--- src/rtl/riscv_mc_ctrl.sv ---
// Multi-cycle main control FSM for the RV32I core (FETCH/DECODE/EXEC/MEM/WB).
// Optional MC_CTRL_ILLEGAL_TRAP_EN: unsupported opcodes enter an absorbing TRAP state.
module riscv_mc_ctrl (
  input  logic       clk,
  input  logic       rst,
  input  logic [6:0] opcode,
  input  logic       zero,
  input  logic       mem_ready,
  output logic       mem_req,
  output logic       mem_we,
  output logic       iord,
  output logic       ir_write,
  output logic       pc_write,
  output logic       pc_src,
  output logic [1:0] alu_src_a,
  output logic [1:0] alu_src_b,
  output logic [1:0] alu_op,
  output logic       reg_write,
  output logic [1:0] wb_sel,
  output logic [2:0] state,
  output logic       illegal
);

  localparam logic [6:0] OP_R      = 7'b0110011;
  localparam logic [6:0] OP_IALU   = 7'b0010011;
  localparam logic [6:0] OP_LOAD   = 7'b0000011;
  localparam logic [6:0] OP_STORE  = 7'b0100011;
  localparam logic [6:0] OP_BRANCH = 7'b1100011;
  localparam logic [6:0] OP_JAL    = 7'b1101111;
  localparam logic [6:0] OP_LUI    = 7'b0110111;

  typedef enum logic [2:0] {
    ST_FETCH  = 3'd0,
    ST_DECODE = 3'd1,
    ST_EXEC   = 3'd2,
    ST_MEM    = 3'd3,
    ST_WB     = 3'd4,
    ST_TRAP   = 3'd5
  } state_t;

  state_t     r_state;
  state_t     w_next;
  logic [6:0] r_op_q;
  logic       w_legal;

  // State register
  always_ff @(posedge clk or posedge rst) begin
    if (rst) r_state <= ST_FETCH;
    else     r_state <= w_next;
  end

  // Opcode is only trustworthy in DECODE; later states use the latched copy
  always_ff @(posedge clk or posedge rst) begin
    if (rst)                        r_op_q <= 7'd0;
    else if (r_state == ST_DECODE)  r_op_q <= opcode;
  end

  always_comb begin
    case (opcode)
      OP_R, OP_IALU, OP_LOAD, OP_STORE, OP_BRANCH, OP_JAL, OP_LUI: w_legal = 1'b1;
      default:                                                     w_legal = 1'b0;
    endcase
  end

`ifdef MC_CTRL_ILLEGAL_TRAP_EN
  logic r_illegal;
  logic w_set_illegal;

  assign w_set_illegal = (r_state == ST_DECODE) && !w_legal;

  always_ff @(posedge clk or posedge rst) begin
    if (rst)                r_illegal <= 1'b0;
    else if (w_set_illegal) r_illegal <= 1'b1;
  end

  assign illegal = r_illegal;
`else
  assign illegal = 1'b0;
`endif

  assign state = r_state;

  // Next-state and output decode; reset forces every output low asynchronously
  always_comb begin
    w_next    = r_state;
    mem_req   = 1'b0;
    mem_we    = 1'b0;
    iord      = 1'b0;
    ir_write  = 1'b0;
    pc_write  = 1'b0;
    pc_src    = 1'b0;
    alu_src_a = 2'b00;
    alu_src_b = 2'b00;
    alu_op    = 2'b00;
    reg_write = 1'b0;
    wb_sel    = 2'b00;

    case (r_state)
      ST_FETCH: begin
        mem_req = 1'b1;
        if (mem_ready) begin
          ir_write  = 1'b1;
          pc_write  = 1'b1;
          alu_src_b = 2'b01;
          w_next    = ST_DECODE;
        end
      end
      ST_DECODE: begin
        alu_src_a = 2'b11;
        alu_src_b = 2'b10;
        if (w_legal) begin
          w_next = ST_EXEC;
        end else begin
`ifdef MC_CTRL_ILLEGAL_TRAP_EN
          w_next = ST_TRAP;
`else
          w_next = ST_FETCH;
`endif
        end
      end
      ST_EXEC: begin
        case (r_op_q)
          OP_R: begin
            alu_src_a = 2'b01;
            alu_op    = 2'b10;
            w_next    = ST_WB;
          end
          OP_IALU: begin
            alu_src_a = 2'b01;
            alu_src_b = 2'b10;
            alu_op    = 2'b10;
            w_next    = ST_WB;
          end
          OP_LUI: begin
            alu_src_a = 2'b10;
            alu_src_b = 2'b10;
            w_next    = ST_WB;
          end
          OP_LOAD, OP_STORE: begin
            alu_src_a = 2'b01;
            alu_src_b = 2'b10;
            w_next    = ST_MEM;
          end
          OP_BRANCH: begin
            alu_src_a = 2'b01;
            alu_op    = 2'b01;
            pc_src    = 1'b1;
            pc_write  = zero;
            w_next    = ST_FETCH;
          end
          OP_JAL: begin
            pc_write = 1'b1;
            pc_src   = 1'b1;
            w_next   = ST_WB;
          end
          default: w_next = ST_FETCH;
        endcase
      end
      ST_MEM: begin
        mem_req = 1'b1;
        iord    = 1'b1;
        mem_we  = (r_op_q == OP_STORE);
        if (mem_ready) w_next = (r_op_q == OP_LOAD) ? ST_WB : ST_FETCH;
      end
      ST_WB: begin
        reg_write = 1'b1;
        if (r_op_q == OP_LOAD)     wb_sel = 2'b01;
        else if (r_op_q == OP_JAL) wb_sel = 2'b10;
        w_next = ST_FETCH;
      end
`ifdef MC_CTRL_ILLEGAL_TRAP_EN
      ST_TRAP: w_next = ST_TRAP;
`endif
      default: w_next = ST_FETCH;
    endcase

    if (rst) begin
      mem_req   = 1'b0;
      mem_we    = 1'b0;
      iord      = 1'b0;
      ir_write  = 1'b0;
      pc_write  = 1'b0;
      pc_src    = 1'b0;
      alu_src_a = 2'b00;
      alu_src_b = 2'b00;
      alu_op    = 2'b00;
      reg_write = 1'b0;
      wb_sel    = 2'b00;
    end
  end

endmodule

--- config.mk ---
export PLATFORM = ihp-sg13g2
export DESIGN_NAME = riscv_mc_ctrl
export DESIGN_NICKNAME = d
export VERILOG_FILES = /design/src/rtl/riscv_mc_ctrl.sv
export SDC_FILE = /design/constraint.sdc
export NUM_CORES = 1
export LEC_CHECK = 0
export BUFFER_PORTS_ARGS = -buffer_cell sg13g2_buf_2
export CAP_MARGIN = 5
export CORE_AREA = 25 25 88 91
export DETAILED_ROUTE_END_ITERATION = 7
export DIE_AREA = 0 0 113 116
export PLACE_DENSITY = 0.64
export SLEW_MARGIN = 10
export SYNTH_ARGS = -nofsm -noshare
export SYNTH_HDL_FRONTEND = slang
export SYNTH_SLANG_ARGS = --single-unit
--- constraint.sdc ---
create_clock -name clk -period 0.9 [get_ports clk]
set_input_delay 0.09 -clock clk [delete_from_list [all_inputs] [get_ports clk]]
set_output_delay 0.09 -clock clk [all_outputs]
set_load 0.005 [all_outputs]
==> reports/qor.yml, run 1 <==
run_status:
  status: "finished with violations"
  violations: "setup timing"
drt:
  via_per_inst: 5.65
  dr_total_vias: 797
  routed_wl_um: 3520
  drcViolationCount: 0
  wl_per_cell_um: 25.0
  drt_iter0_drc: 101
  firstDrtPassIters: 4
  drtAntennaViolNets: 0
sta:
  drv_fanout: 0
  slew_viol_final: 0
  finClkSkew_ns: 0.00778
  setup_viol: 17
  worst_slew_pin_slew_ns: 0.224
  max_freq_mhz: 898
  fin_crit_sh: 1.24
  grt_setup_unrepaired: "true"
  hold_ws_ns: 0.118
  hold_viol_final: 0
  worst_slack_ns: -0.214
  fin_crit_ns: 1.11
  slew-limit-headroom: 0.910
final_layout:
  multi_input_area_um2: 767
  syn2layout_area_growth_pct: 50.9
  final_cells: 141
  drive_above_1_share: 0.496
  n_antenna_cell: 0
  n_fill_cell: 247
  nets: 154
  postLayoutCoreUtil: 0.473
  seqCellArea_um2: 501
die:
  die_h_um: 116
  tapCellCount: 0
  die_width_um: 113
  die_area_um2: 13100
  start_util: 0.314
  rows: 17
  io_pins: 30
  core_um2: 4010
global_route:
  grtUsagemetal3: 0.0507
  use_metal2: 0.106
  grt_usage: 0.0383
  grt_max_degree: 9
  grt_pass1_vias: 838
  grt_pass1_wl_um: 5540
  grt_overflow: 0
  antenna_found_initial: 0
  grt_use_metal4: 0.00211
  grt-busiest-layer: "Metal2"
power_and_ir_drop:
  peakVddDrop_v: 0.00457
  p_per_area_nw_per_um2: 613
  leakagePower_nw: 143
  design_power_total_mw: 1.16
min_path:
  hold_class: "input pin to register"
  min-delay-start: "opcode[1]"
  holdPathEnd: "state[1]$_DFFE_PP0P_"
  holdPathStages: 3
clocking:
  cts_max_path_buffers: 2
  cts_inserted_buffers: 3
  cts.sinks: 10
  cts_tree: "built"
  htreeDepth: 1
  clock_latency_ns: 0.16
  clockRootBuffer: "buf_2"
  clkTransAtPathRegs_ns: 0.06
  ctsHoldBuffers: 0
synthesis:
  synth_area_leaders: "dfrbpq_1 (39%), mux2_1 (10%), o21ai_1 (3.6%)"
  yosysMostFrequentCell: "dfrbpq_1"
  syn_area_per_cell_um2: 15.1
  synth_top_area_cell: "dfrbpq_1"
  ys_top_cells_by_count: "dfrbpq_1 (10), inv_1 (7), mux2_1 (7)"
  ys_warn_count: 1
  synth-main-ff-cell: "dfrbpq_1"
  synth_seq_cells: 10
  seq_area_frac_synth: 0.390
  synth_cells: 83
  synth_nets: 94
  synth_area_um2: 1260
  ys_types: 32
  synth.top_cell.area_share: 0.390
setup_path:
  r2r_slack_ns: -0.04
  end_kind: "output port"
  worst_ep_required_time_ns: 0.81
  r2r_cells: 5
  crit_arrival_ns: 1.02
  regToRegStartpoint: "r_op_q[2]$_DFFE_PP0P_"
  crit_buf_inv: 1
  crit_slowest_cell: "or4_2"
  cp_common_cell: "or2_1"
  path_cells: "or2_1, or4_2, or2_1, nand3_1, buf_2"
  start_kind: "register"
  max_stage_delay_ns: 0.28
  crit_type: "register to output port"
  path_delay_family: "simple AND/OR/NAND/NOR gates"
  r2r-end: "state[2]$_DFFE_PP0P_"
  crit_fanout: 3
job:
  cap_violations: 0
placed_design:
  port_buffers: 28
  place_inst: 126
  dp_slack_ns: -0.0175
  dpl.hpwl_um: 2710
  place_congestion: 0.506
==> area by class of cell <==
type                       count  share of cell area
sequential                    10               0.264
inverter                       7              0.0239
timing repair buffer          58               0.290
tie                            1             0.00382
multi-input combinational     62               0.404
clock buffer                   3              0.0143
==> power breakdown <==
group | switching (mW) | internal, mW
Clock | 0.0872 | 0.0663
Combinational | 0.153 | 0.168
Sequential | 0.0187 | 0.670
==> repair_timing <==
| action | 4_1_cts | 5_1_grt |
|---|---|---|
| endpoints found under the setup margin | 16 | 25 |
| pin swaps | 11 | 8 |
| gates resized for setup | 27 | 5 |
| setup buffers | 11 | 1 |
==> worst max-delay path by stage <==
stage / startpoint / to / slack (ns) / cells after the start
finish: state[0]$_DFFE_PP0P_ / alu_src_b[1] / -0.21 / 5
global route: state[0]$_DFFE_PP0P_ / wb_sel[0] / -0.27 / 7
CTS: r_op_q[2]$_DFFE_PP0P_ / alu_src_b[1] / -0.18 / 5
detailed placement: r_op_q[6]$_DFFE_PP0P_ / alu_src_b[1] / -0.02 / 5
global placement: r_op_q[2]$_DFFE_PP0P_ / alu_src_b[1] / 0.006 / 5
floorplan: r_op_q[2]$_DFFE_PP0P_ / state[2]$_DFFE_PP0P_ / 0.02 / 4
==> per-layer routing <==
metal,routed length (um),share of wire,vias to the layer above
Metal1,-,-,413
Metal2,1950,0.55,354
Metal3,1400,0.40,30
Metal4,171,0.049,0
Metal5,0,0,-
==> flip-flops by register name, summed over array words and instances (netlist names) <==
name    cells
state       3
r_op_q      7
==> layout by cell type, fill, tap and decap left out, drive strengths merged <==
cell / Yosys / layout
inv: 7 / 7
and2: 3 / 3
dfrbpq: 10 / 10
buf: 3 / 61
mux2: 8 / 8
a21oi: 1 / 1
a221oi: 2 / 2
nand2b: 3 / 3
and3: 1 / 1
nand4: 2 / 2
nor2b: 3 / 3
or2: 4 / 4
nor4: 3 / 3
o21ai: 5 / 5
nor2: 6 / 6
nand3: 2 / 2
nor3: 4 / 4
or4: 2 / 2
a21o: 1 / 1
nand3b: 3 / 3
or3: 2 / 2
tielo: 1 / 1
nand2: 7 / 7
==> per-stage QoR <==
stage                     setup TNS [ns]  cell area [um2]
after floorplan                        0             1260
after global placement                 0             1640
after detailed placement         -0.0175             1640
after CTS                          -1.50             1860
after global routing               -3.48             1900
final                              -1.96             1900
==> worst register-to-register path, delay by kind of cell (launching register included) <==
family,cells,stage delay [ns]
simple gates,3,0.47
flops,1,0.18
compound gates,1,0.09
buf+inv,1,0.10
==> logic make-up (layout without fill, tap and decap cells) <==
logic type             Yosys count  in the layout  synth area share
and+or+nand+nor                 45             45             0.362
DFF                             10             10             0.390
buffers and inverters           10             68            0.0491
AOI/OAI and AO/OA                9              9            0.0765
muxes                            8              8             0.117
other                            1              1           0.00577
Note: power is estimated with default switching activity, not from simulation.
==> inputs of run 2 (changes only) <==
PLACE_DENSITY = 0.55   (was 0.64)
==> reports/qor.yml, run 2 (synthesis gave the netlist of run 1 again) <==
setup_path:
  crit_fanout: 2
  worst_ep_required_time_ns: 0.81
  crit_type: "register to output port"
  regToRegStartpoint: "r_op_q[2]$_DFFE_PP0P_"
  start_kind: "register"
  end_kind: "output port"
  crit_arrival_ns: 1.00
  cp-startpoint: "r_op_q[2]$_DFFE_PP0P_"
final_layout:
  n_antenna_cell: 0
  final_common_cell: "buf_2"
  seqCellArea_um2: 501
  final_cells: 147
  drive_above_1_share: 0.422
  nets: 160
  n_fill_cell: 255
  most-common-layout-cells: "buf_2 (39), buf_1 (26), mux2_1 (7), inv_1 (7)"
  largest_reg_flops: 7
  top_register: "r_op_q"
  postLayoutCoreUtil: 0.469
  syn2layout_area_growth_pct: 49.6
  multi_input_area_um2: 746
  finalInstanceArea_um2: 1880
sta:
  worst_slew_pin_slew_ns: 0.211
  drv_fanout: 0
  hold_viol_final: 0
  setup_viol: 14
  fin_crit_ns: 1.09
  fin_crit_sh: 1.22
  slew-limit-headroom: 0.916
  grt_setup_unrepaired: "true"
  worst_slack_ns: -0.194
  max_freq_mhz: 914
  hold_ws_ns: 0.116
  fin_setup_tns_ns: -1.72
  finClkSkew_ns: 0.00481
  slew_viol_final: 0
power_and_ir_drop:
  p_per_area_nw_per_um2: 614
  design_power_total_mw: 1.16
  peakVddDrop_v: 0.00503
  leakagePower_nw: 141
die:
  io_pins: 30
  die_h_um: 116
  die_width_um: 113
  start_util: 0.314
  rows: 17
  die_area_um2: 13100
  tapCellCount: 0
  core_um2: 4010
global_route:
  grt_overflow: 0
  grt_pass1_vias: 784
  grt_max_degree: 9
  grt_usage: 0.0348
  antenna_found_initial: 0
  grt_pass1_wl_um: 4990
drt:
  routed_wl_um: 3340
  drt_iter0_drc: 59
  via_per_inst: 5.43
  drcViolationCount: 0
  dr_total_vias: 798
  wl_per_cell_um: 22.7
  firstDrtPassIters: 4
  drtAntennaViolNets: 0
run_status:
  status: "finished with violations"
  violations: "setup timing"
clocking:
  clockRootBuffer: "buf_2"
  cts_inserted_buffers: 3
  clkTransAtPathRegs_ns: 0.06
  clock_latency_ns: 0.16
  cts_max_path_buffers: 2
  cts.sinks: 10
  cts_tree: "built"
  htreeDepth: 1
  ctsHoldBuffers: 0
min_path:
  min-delay-start: "opcode[1]"
  hold_class: "input pin to register"
placed_design:
  dp_slack_ns: -0.0264
  port_buffers: 28
  place_inst: 128
  postPlaceCellArea_um2: 1650
  dpl.hpwl_um: 2750
  place_congestion: 0.495
job:
  cap_violations: 0
==> run 2: area by class of cell <==
cell class	instances	area share
Timing Repair Buffer	64	0.299
Inverter	7	0.0203
Clock buffer	3	0.0145
Sequential cell	10	0.266
Multi-Input combinational cell	62	0.396
Tie cell	1	0.00386
==> run 2: metal layers <==
| layer | vias to the layer above | GRT usage | wire length (um) |
|---|---|---|---|
| Metal5 | - | 0 | 0 |
| Metal3 | 14 | 0.0510 | 1350 |
| Metal4 | 0 | 0 | 26 |
| Metal1 | 423 | - | - |
| Metal2 | 361 | 0.0925 | 1960 |
==> run 2: repair_timing <==
| item | CTS | global route |
|---|---|---|
| setup endpoints to repair | 14 | 17 |
| gates resized for setup | 10 | 10 |
| endpoints found under the hold margin | 0 | 0 |
| setup buffers | 4 | 13 |
| pin swaps | 3 | 7 |
==> run 2: final timing paths <==
kind | end | slack (ns) | depth (start not counted)
worst max-delay path | alu_src_b[1] | -0.19 | 5
worst min-delay path | state[1]$_DFFE_PP0P_ | 0.12 | 3
worst max register to register | state[0]$_DFFE_PP0P_ | -0.13 | 6
worst min register to register | r_op_q[0]$_DFFE_PP0P_ | 0.33 | 1
max in group asynchronous | r_op_q[3]$_DFFE_PP0P_ | 0.32 | 4
min in group asynchronous | state[2]$_DFFE_PP0P_ | 0.29 | 3
==> run 2: critical path, cell delays in order, from the launching register on <==
cell and delay (ns):
dfrbpq_2 0.20, or3_1 0.16, or4_2 0.25, or2_1 0.11, nand3_1 0.05, buf_2 0.08
==> run 2: report_power, final <==
group | total, mW | internal (mW) | switching, mW
sequential | 0.694 | 0.672 | 0.0224
combinational | 0.309 | 0.169 | 0.140
clock | 0.152 | 0.0662 | 0.0857
total | 1.16 | 0.907 | 0.248
==> inputs of run 3 (changes only) <==
SETUP_SLACK_MARGIN = 0.3   (was unset)
==> reports/qor.yml, run 3 (synthesis gave the netlist of run 1 again) <==
run_status:
  status: "finished with violations"
  violations: "setup timing"
power_and_ir_drop:
  p_per_area_nw_per_um2: 584
  peakVddDrop_v: 0.00877
  p_comb_frac: 0.277
  swShare: 0.219
  design_power_total_mw: 1.21
  seqPwrFrac: 0.584
  clkPwrFrac: 0.140
  internal_power_uw: 944
  power_switching_uw: 264
  leakagePower_nw: 133
final_layout:
  seqCellArea_um2: 508
  multi_input_area_um2: 771
  postLayoutCoreUtil: 0.515
  largest_reg_flops: 7
  most-common-layout-cells: "buf_2 (38), buf_1 (32), dfrbpq_2 (10)"
  drive_above_1_share: 0.484
  n_antenna_cell: 0
  nets: 169
  syn2layout_area_growth_pct: 64.4
  n_fill_cell: 252
  top_register: "r_op_q"
  finalInstanceArea_um2: 2070
  final_cells: 157
  final_common_cell: "buf_2"
sta:
  drv_fanout: 0
  slew_viol_final: 0
  fin_setup_tns_ns: -2.25
  fin_crit_sh: 1.21
  finClkSkew_ns: 0.0111
  max_freq_mhz: 916
  hold_viol_final: 0
  slew-limit-headroom: 0.936
  worst_slack_ns: -0.192
  setup_viol: 24
  fin_crit_ns: 1.09
  worst_slew_pin_slew_ns: 0.159
  grt_setup_unrepaired: "true"
  hold_ws_ns: 0.118
clocking:
  cts.sinks: 10
  htreeDepth: 1
  cts_max_path_buffers: 2
  ctsHoldBuffers: 0
  clkTransAtPathRegs_ns: 0.06
  clock_latency_ns: 0.16
  cts_tree: "built"
  clockRootBuffer: "buf_2"
  cts_inserted_buffers: 3
drt:
  drcViolationCount: 0
  dr_total_vias: 820
  via_per_inst: 5.22
  firstDrtPassIters: 4
  routed_wl_um: 3550
  drtAntennaViolNets: 0
  wl_per_cell_um: 22.6
  drt_iter0_drc: 39
setup_path:
  crit_slowest_cell: "or4_2"
  start_kind: "register"
  max_stage_delay_ns: 0.26
  cp_common_cell: "or2_1"
  crit_buf_inv: 1
  end_kind: "output port"
  crit_type: "register to output port"
  worst_ep_required_time_ns: 0.81
  path_delay_family: "simple AND/OR/NAND/NOR gates"
  crit_arrival_ns: 1.00
  r2r_cells: 6
  regToRegStartpoint: "state[2]$_DFFE_PP0P_"
  path_cells: "or2_1, or4_2, or2_1, nand3_1, buf_2"
  r2r-end: "r_op_q[2]$_DFFE_PP0P_"
  r2r_slack_ns: -0.06
  crit_fanout: 3
placed_design:
  place_congestion: 0.506
  postPlaceCellArea_um2: 1670
  dpl.hpwl_um: 2700
  port_buffers: 28
  place_inst: 128
  dp_slack_ns: -0.00120
die:
  tapCellCount: 0
  core_um2: 4010
  die_h_um: 116
  start_util: 0.314
  rows: 17
  die_width_um: 113
  die_area_um2: 13100
  io_pins: 30
min_path:
  holdPathEnd: "state[1]$_DFFE_PP0P_"
  hold_class: "input pin to register"
  holdPathStages: 3
  min-delay-start: "opcode[1]"
global_route:
  grt_pass1_wl_um: 4970
  antenna_found_initial: 0
  grt_pass1_vias: 751
  grt_overflow: 0
  grt_max_degree: 9
  grt_usage: 0.0351
job:
  cap_violations: 0
==> run 3: cell types whose count changed in the layout (fill, tap and decap cells not counted), moves of 2 or more <==
cell and change:
buf_8 +5, dfrbpq_1 -4, nand2_2 +2, nand2_1 -2
dfrbpq_2 +4, buf_1 +6
==> run 3: how the worst max path moves through the flow <==
stage	start	endpoint	slack, ns	cells past startpoint
after CTS	r_op_q[6]$_DFFE_PP0P_	alu_src_b[1]	-0.18	5
after floorplan	r_op_q[6]$_DFFE_PP0P_	state[1]$_DFFE_PP0P_	0.07	4
after detailed placement	state[0]$_DFFE_PP0P_	wb_sel[1]	-0.001	5
final	state[0]$_DFFE_PP0P_	alu_src_b[1]	-0.19	5
after global routing	state[0]$_DFFE_PP0P_	wb_sel[1]	-0.27	6
after global placement	state[0]$_DFFE_PP0P_	wb_sel[1]	-0.005	5
==> run 3: area by class of cell <==
class | count | share of cell area
repair buffers | 73 | 0.342
multi-input cells | 62 | 0.373
clock buffers | 4 | 0.0167
inverters | 7 | 0.0184
flip-flops and latches | 10 | 0.246
tie cells | 1 | 0.00351
==> run 3: per-layer routing <==
metal / wire (um) / GRT usage / vias to the layer above / share of wire
Metal3: 1470 / 0.0504 / 20 / 0.41
Metal2: 2020 / 0.0942 / 355 / 0.57
Metal4: 65 / 0 / 0 / 0.018
Metal1: - / - / 445 / -
Metal5: 0 / 0 / - / 0
==> run 3: repair_timing <==
item,CTS,global route
pin swaps,6,11
setup buffers,9,16
gates resized for setup,17,15
setup endpoints to repair,28,28
==> run 3: worst reg2reg max path, delay by kind of cell (launching register included) <==
family	cells	stage delay [ns]
buffers and inverters	3	0.24
flip-flops	1	0.20
multiplexers	1	0.17
AND/OR/NAND/NOR	2	0.23
==> run 3: power groups by stage <==
| stage | combinational [mW] | sequential, mW | clock [mW] |
|---|---|---|---|
| 2_1_floorplan | 0.143 | 0.715 | 0 |
| 3_3_place_gp | 0.251 | 0.710 | 0 |
| 3_5_place_dp | 0.254 | 0.710 | 0 |
| 4_1_cts | 0.277 | 0.704 | 0.173 |
| 5_1_grt | 0.366 | 0.709 | 0.189 |
| 6_report | 0.334 | 0.705 | 0.169 |
